## src/rtl/mem_fill_arbiter.sv

```systemverilog
// mem_fill_arbiter
//   Shares the single pipelined memory read port between the I-cache and
//   D-cache miss handlers. Each grant runs one complete block fill: it issues
//   BLOCK_WORDS word reads, steers the returned words into the owner's data
//   array, then pulses the owner's tag write and done strobe.
//
//   Optional feature macro: FILL_CRITICAL_FIRST_EN
//     defined   -> the fill starts at the missing word and wraps around the block
//     undefined -> the fill always runs word 0..BLOCK_WORDS-1
//
// Ports
//   clk, rst                      clock, asynchronous active-low reset
//   icache_miss/_addr             I-cache fill request and byte address
//   dcache_miss/_addr             D-cache fill request and byte address
//   mem_en, mem_addr              memory read request (one word per cycle)
//   mem_data_valid, mem_data      in-order read returns
//   fill_sel                      fill owner (0 = I-cache, 1 = D-cache)
//   fill_data, fill_word,
//   fill_data_wen                 data-array write to the owner
//   fill_tag_wen                  tag/valid write to the owner
//   icache_fill_done,
//   dcache_fill_done              one-cycle fill-complete pulses
//   busy                          a fill is in progress
module mem_fill_arbiter #(
  parameter int ADDR_W      = 16,
  parameter int DATA_W      = 16,
  parameter int BLOCK_WORDS = 8
) (
  input  logic                           clk,
  input  logic                           rst,
  input  logic                           icache_miss,
  input  logic [ADDR_W-1:0]              icache_miss_addr,
  input  logic                           dcache_miss,
  input  logic [ADDR_W-1:0]              dcache_miss_addr,
  output logic                           mem_en,
  output logic [ADDR_W-1:0]              mem_addr,
  input  logic                           mem_data_valid,
  input  logic [DATA_W-1:0]              mem_data,
  output logic                           fill_sel,
  output logic [DATA_W-1:0]              fill_data,
  output logic [$clog2(BLOCK_WORDS)-1:0] fill_word,
  output logic                           fill_data_wen,
  output logic                           fill_tag_wen,
  output logic                           icache_fill_done,
  output logic                           dcache_fill_done,
  output logic                           busy
);

  localparam int WORD_W = $clog2(BLOCK_WORDS);
  localparam int OFF_W  = WORD_W + 1;          // byte-offset bits of a block
  localparam int CNT_W  = WORD_W + 1;          // counters must reach BLOCK_WORDS
  localparam logic [CNT_W-1:0] BLK_CNT  = CNT_W'(BLOCK_WORDS);
  localparam logic [CNT_W-1:0] BLK_LAST = CNT_W'(BLOCK_WORDS - 1);

  typedef enum logic [1:0] {
    IDLE  = 2'd0,
    REQ   = 2'd1,
    DRAIN = 2'd2,
    DONE  = 2'd3
  } state_t;

  state_t                   state_r;
  logic [CNT_W-1:0]         issue_cnt_r;
  logic [CNT_W-1:0]         recv_cnt_r;
  logic                     last_grant_r;     // 1 = D-cache was granted last
  logic [ADDR_W-OFF_W-1:0]  base_hi_r;        // block address (offset bits implied zero)
  logic [WORD_W-1:0]        w0_r;             // first word of the fill order
  logic                     fill_sel_r;
  logic                     mem_en_r;
  logic [ADDR_W-1:0]        mem_addr_r;
  logic                     tag_wen_r;
  logic                     idone_r;
  logic                     ddone_r;
  logic                     busy_r;

  logic                     grant_any_s;
  logic                     grant_d_s;
  logic [ADDR_W-OFF_W-1:0]  new_base_hi_s;
  logic [WORD_W-1:0]        new_w0_s;
  logic                     accept_s;
  logic                     recv_full_s;
  logic [WORD_W-1:0]        next_word_s;

  // On a tie the requester that was not served last wins; the reset value
  // of last_grant_r (I-cache) hands the first tie to the D-cache.
  assign grant_any_s   = icache_miss | dcache_miss;
  assign grant_d_s     = dcache_miss & (~icache_miss | ~last_grant_r);
  assign new_base_hi_s = grant_d_s ? dcache_miss_addr[ADDR_W-1:OFF_W]
                                   : icache_miss_addr[ADDR_W-1:OFF_W];
`ifdef FILL_CRITICAL_FIRST_EN
  assign new_w0_s = grant_d_s ? dcache_miss_addr[OFF_W-1:1]
                              : icache_miss_addr[OFF_W-1:1];
`else
  assign new_w0_s = {WORD_W{1'b0}};
`endif

  // Returns are accepted only while a fill is open and the block is not yet full.
  assign accept_s    = ((state_r == REQ) || (state_r == DRAIN)) && mem_data_valid &&
                       (recv_cnt_r < BLK_CNT);
  // Block complete, counting a word that arrives this cycle.
  assign recv_full_s = (recv_cnt_r == BLK_CNT) || (accept_s && (recv_cnt_r == BLK_LAST));
  // Word index of the request after the current one; WORD_W wrap gives the modulo.
  assign next_word_s = w0_r + issue_cnt_r[WORD_W-1:0] + WORD_W'(1);

  // Fill sequencer: state, counters, captured request and registered strobes.
  always_ff @(posedge clk or negedge rst) begin
    if (!rst) begin
      state_r      <= IDLE;
      issue_cnt_r  <= {CNT_W{1'b0}};
      recv_cnt_r   <= {CNT_W{1'b0}};
      last_grant_r <= 1'b0;
      base_hi_r    <= {(ADDR_W-OFF_W){1'b0}};
      w0_r         <= {WORD_W{1'b0}};
      fill_sel_r   <= 1'b0;
      mem_en_r     <= 1'b0;
      mem_addr_r   <= {ADDR_W{1'b0}};
      tag_wen_r    <= 1'b0;
      idone_r      <= 1'b0;
      ddone_r      <= 1'b0;
      busy_r       <= 1'b0;
    end else begin
      tag_wen_r <= 1'b0;
      idone_r   <= 1'b0;
      ddone_r   <= 1'b0;
      case (state_r)
        IDLE: begin
          if (grant_any_s) begin
            state_r      <= REQ;
            base_hi_r    <= new_base_hi_s;
            w0_r         <= new_w0_s;
            fill_sel_r   <= grant_d_s;
            last_grant_r <= grant_d_s;
            issue_cnt_r  <= {CNT_W{1'b0}};
            recv_cnt_r   <= {CNT_W{1'b0}};
            mem_en_r     <= 1'b1;
            mem_addr_r   <= {new_base_hi_s, new_w0_s, 1'b0};
            busy_r       <= 1'b1;
          end else begin
            state_r <= IDLE;
          end
        end
        REQ: begin
          issue_cnt_r <= issue_cnt_r + CNT_W'(1);
          if (accept_s) begin
            recv_cnt_r <= recv_cnt_r + CNT_W'(1);
          end
          if (issue_cnt_r == BLK_LAST) begin
            mem_en_r   <= 1'b0;
            mem_addr_r <= {ADDR_W{1'b0}};
            if (recv_full_s) begin
              state_r   <= DONE;
              tag_wen_r <= 1'b1;
              idone_r   <= ~fill_sel_r;
              ddone_r   <= fill_sel_r;
            end else begin
              state_r <= DRAIN;
            end
          end else begin
            mem_addr_r <= {base_hi_r, next_word_s, 1'b0};
          end
        end
        DRAIN: begin
          if (accept_s) begin
            recv_cnt_r <= recv_cnt_r + CNT_W'(1);
          end
          if (recv_full_s) begin
            state_r   <= DONE;
            tag_wen_r <= 1'b1;
            idone_r   <= ~fill_sel_r;
            ddone_r   <= fill_sel_r;
          end else begin
            state_r <= DRAIN;
          end
        end
        DONE: begin
          state_r <= IDLE;
          busy_r  <= 1'b0;
        end
        default: begin
          state_r  <= IDLE;
          mem_en_r <= 1'b0;
          busy_r   <= 1'b0;
        end
      endcase
    end
  end

  // Return path: memory words pass straight through to the owner's data array.
  always_comb begin
    fill_data_wen = 1'b0;
    fill_data     = {DATA_W{1'b0}};
    fill_word     = {WORD_W{1'b0}};
    if (accept_s) begin
      fill_data_wen = 1'b1;
      fill_data     = mem_data;
      fill_word     = w0_r + recv_cnt_r[WORD_W-1:0];
    end else begin
      fill_data_wen = 1'b0;
    end
  end

  assign mem_en           = mem_en_r;
  assign mem_addr         = mem_addr_r;
  assign fill_sel         = fill_sel_r;
  assign fill_tag_wen     = tag_wen_r;
  assign icache_fill_done = idone_r;
  assign dcache_fill_done = ddone_r;
  assign busy             = busy_r;

endmodule

```

## config.mk

```make
export PLATFORM = asap7
export DESIGN_NAME = mem_fill_arbiter
export DESIGN_NICKNAME = d
export VERILOG_FILES = /design/src/rtl/mem_fill_arbiter.sv
export SDC_FILE = /design/constraint.sdc
export NUM_CORES = 1
export LEC_CHECK = 0
export BUFFER_PORTS_ARGS = -buffer_cell BUFx4_ASAP7_75t_R
export CAP_MARGIN = 20
export CORE_MARGIN = 1.2
export CORE_UTILIZATION = 54
export CORNER = TC
export CTS_BUF_LIST = BUFx2_ASAP7_75t_R
export DETAILED_ROUTE_END_ITERATION = 16
export GPL_ROUTABILITY_DRIVEN = 0
export PLACE_DENSITY = 0.84
export SYNTH_ARGS = -nofsm -noshare
export SYNTH_HDL_FRONTEND = slang
export SYNTH_SLANG_ARGS = --single-unit
```

## constraint.sdc

```tcl
# times in ps, capacitances in fF
create_clock -name clk -period 260 [get_ports clk]
set_input_delay 26 -clock clk [delete_from_list [all_inputs] [get_ports clk]]
set_output_delay 26 -clock clk [all_outputs]
set_load 10 [all_outputs]
```

# Word level (Yosys, flattened, before mapping)
# Index checks and enable logic that the tools add are counted.
# totals
register_bits	44
input_bits	53
# op_classes
add_sub_neg	3
order_cmp	1
n_eq_ne	9
muxes	28
n_bitwise	5
reduce_logical	15
# op_table
operator	count
$mux 16	3
$pmux 16 s2	1
$pmux 4 s2	2
$mux 12	1
$mux 1	11
$pmux 1 s2	5
$add 4x1->4 const B	2
$eq 4x3->1 const B	2
$mux 4	2
$pmux 2 s4	1
$reduce_and 2->1	3
$reduce_and 3->1	2
$reduce_bool 2->1	3
$eq 2x2->1 const B	2
$eq 4x4->1 const B	1
$lt 4x4->1 const B	1
$ne 2x1->1 const B	2
$add 3x1->3 const B	1
$logic_and 1x1->1	3
$mux 3	1
$eq 2x1->1 const B	1
$logic_not 2->1	1
$logic_or 1x1->1	2
$mux 2	1
other kinds (5)	7

# Longest topological paths before layout
# depth
ltp_word	9
ltp_mapped	7

# Least setup slack after synthesis
# OpenSTA, ideal clock, no wires.
# synth_timing
kind	register to output
start	register state_r[1]
end	output port fill_data[0]
arrival_ps	218.8
required_time_ps	234.0
setup_slack_ps	15.2
path_stages_with_launch	5
path_cell_list	DFFASRHQNx1 BUFx6f XOR2x1 BUFx2 AND3x1
# synth_between
elab_chain_cells	5
elab_cells_between_ends	6
cone_classes	2 x eq/ne; 1 x mux; 3 x reduce/logical
# synth_rtl
item	line	text
from (decl)	62	state_t state_r;
from (signal assigned)	108	state_r <= IDLE;
from (signal assigned)	128	state_r <= REQ;
from (signal assigned)	139	state_r <= IDLE;
$eq 2x1->1 / $eq 2x2->1 (equally long branches)	98	assign accept_s = ((state_r == REQ) || (state_r == DRAIN)) && mem_data_valid &&
$logic_or 1x1->1 (*)	98	
$logic_and 1x1->1 (*) (2 in series)	98	
$mux 16 (*)	193	if (accept_s) begin
to (decl)	40	output logic [DATA_W-1:0] fill_data,
# Every way passes the cells marked *; elsewhere a longest branch is shown, timed or not.

# Worst setup path after layout
# layout_timing
start	register state_r[0]
end	output port fill_data[9]
# Same word-level chain as after synthesis.

==> reports/metrics.yaml <==
route:
  wl_m2_um: 276
  m3_length_um: 416
  drc: 0
  wl_m4_um: 130
  drtPass1Iterations: 4
  viasPerCell: 6.60
  wl_um: 869
  drt-initial-drc-count: 94
  ant_nets: 0
  avgRoutedWirePerCell_um: 1.86
  top_layer_used: "M5"
  num_vias: 3088
critical_path:
  critical_path_class: "reg -> out"
  reg2reg_to: "recv_cnt_r[2]"
  critPathRequiredTime_ps: 234
  crit_arrival_ps: 252
  critPathLaunchType: "register"
  critPathCaptureType: "primary output"
  rrSetupSlack_ps: 5
  path_cells: "XOR2x2 > BUFx6f > AND3x1 > BUFx6f"
  reg2reg_from: "state_r[0]"
  slowest_delay_ps: 69
  cp_common_cell: "BUFx6f"
  reg2reg_depth: 7
  slowest_stage: "DFFASRHQNx1"
  critPathMaxFanout: 10
timing:
  setup_ws_ps: -18.2
  worst_pin_slew_ps: 104
  fin_tns_setup_ps: -321
  setup_viol: 20
  relSlewSlack: 0.675
  rsz0062_at_grt: "yes"
  finalCriticalPeriod_ps: 278
  hold_viol_final: 0
  clock_skew_ps: 5.07
  maxSlewViolCount: 0
  fin_crit_sh: 1.07
  hold_slack_ps: 11.5
  fmax_mhz: 3590
min_path:
  hold_class: "in -> async"
final_layout:
  syn_to_final_growth_pct: 35.4
  design_area_um2: 51.9
  layout-drive-gt1-share: 0.434
  stdcell_count: 468
  fin_nets: 461
  fill_cells: 332
  num_antenna_cells: 0
grt:
  grt.overflow.total: 0
  grt_pass1_wl_mm: 1.38
  grt.total_usage: 0.0925
  grt_pass1_vias: 2965
  grt_max_degree: 40
synthesis:
  ys_seq_area_frac: 0.395
  async_flop_share: 1.00
  synth.top_cells.by_area: "DFFASRHQNx1 40%, AND3x1 10%, OA31x2 6.8%"
  postSynthCellCount: 278
  synth_top_area_share: 0.395
  synth_area_um2: 38.4
  ys.flop_type: "DFFASRHQNx1"
  synthDistinctLibCells: 33
  ys_top_cells_by_count: "44 x AND3x1, 40 x DFFASRHQNx1, 27 x NAND2x1"
  ys_warn_count: 1
  ys_ff_latch: 40
  synth.most_common_cell: "AND3x1"
  avgSynthCellArea_um2: 0.138
  synth_largest_area_cell: "DFFASRHQNx1"
die:
  die_w_um: 10.8
  start_util: 0.566
  boundaryPins: 95
  core_area_um2: 67.8
  row_count: 30
  dieArea_um2: 117
  die_h_um: 10.8
clock_network:
  clock-sinks: 40
  path_clk_slew_ps: 35
  clockRootBuffer: "BUFx2"
  cts.path.max_buffers: 2
  cts_tree: "built"
  clock_latency_ps: 54
  numCtsBuffers: 5
  cts.htree.levels: 2
placed_design:
  dpl_cell_area_um2: 49.5
  dp.cells: 451
  portBuffers: 85
  dp_hpwl_um: 622
pwr:
  total_power_mw: 1.40
  p_per_area_nw_per_um2: 27000
  ir_worst_vdd_mv: 6.21
  leakagePower_nw: 42.1
status:
  violations: "negative setup slack"
  status: "complete, but fails checks"
job:
  max-cap-violations: 0
cell type report:
class	instances	area, um2	share of cell area
Clock buffer	6	0.437	0.00842
Clock inverter	1	0.0583	0.00112
Inverter	29	1.33	0.0255
Multi-Input combinational cell	181	19.6	0.377
Sequential cell	40	15.2	0.292
Tap cell	60	1.75	0.0337
Tie cell	41	1.79	0.0345
Timing Repair Buffer	110	11.8	0.227
cell families after synthesis:
family	count (synthesis)	synth area share
buffers and inverters	56	0.0965
AND/OR/NAND/NOR	93	0.223
XOR/XNOR	1	0.00456
other	2	0.00228
AO/OA/AOI/OAI	86	0.278
flip-flops	40	0.395
worst max-delay path by stage:
stage / from / endpoint
2_1_floorplan: state_r[1] / fill_data[0]
3_3_place_gp: state_r[0] / mem_addr[4]
3_5_place_dp: state_r[0] / mem_addr[7]
4_1_cts: state_r[1] / fill_data[14]
5_1_grt: state_r[0] / fill_data[8]
6_report: state_r[0] / fill_data[9]
per-layer routing:
layer	up-vias	track usage
M5	0	0.0307
M3	251	0.182
M7	-	0
M1	1168	-
M4	47	0.0490
M6	0	0
M2	1622	0.192
critical path, delay by kind of cell, from the launching register on:
family	cells	cell delay, ps
buf+inv	2	50
simple gates	1	29
flops	1	69
xor+xnor	1	49
per-stage QoR:
| step | setup WS (ps) | utilization |
|---|---|---|
| finish | -18.2 | 0.766 |
| floorplan | 15.2 | - |
| global placement | 13.7 | 0.730 |
| global route | -25.8 | 0.766 |
| CTS | -21.5 | 0.760 |
| detailed placement | 10.8 | 0.730 |
report_power, final:
part	internal [mW]	switching [mW]
Sequential	0.298	0.0731
Clock	0.0245	0.0575
Combinational	0.405	0.544
timing repair:
action	CTS	global route
cloned	1	1
hold buffers	3	0
setup buffers	2	3
pin swaps	1	2
resized for setup	48	1
hold endpoints to repair	40	0
endpoints found under the setup margin	21	21
cells in the final DEF (no fill, tap or decap), types with 4 or more instances in the layout:
cell	Yosys	final
OA211x2	13	13
OA21x2	16	16
AO21x1	20	20
BUFx6f	4	22
NOR2x1	5	5
TIEHIx1	1	40
INVx1	26	26
AND2x2	5	4
NAND2x1	27	27
AND3x1	44	44
DFFASRHQNx1	40	40
BUFx2	18	9
BUFx4	0	65
OA31x2	12	12
OAI21x1	16	16
BUFx3	3	20
state kept, by name (all words and copies together), names as in the netlist:
register / flops
busy: 1
icache_fill_done: 1
mem_en: 1
dcache_fill_done: 1
recv_cnt_r: 4
state_r: 2
mem_addr: 15
issue_cnt_r: 1
base_hi_r: 12
fill_tag_wen: 1
fill_sel: 1
No activity file was read; power rests on OpenSTA's default activity.
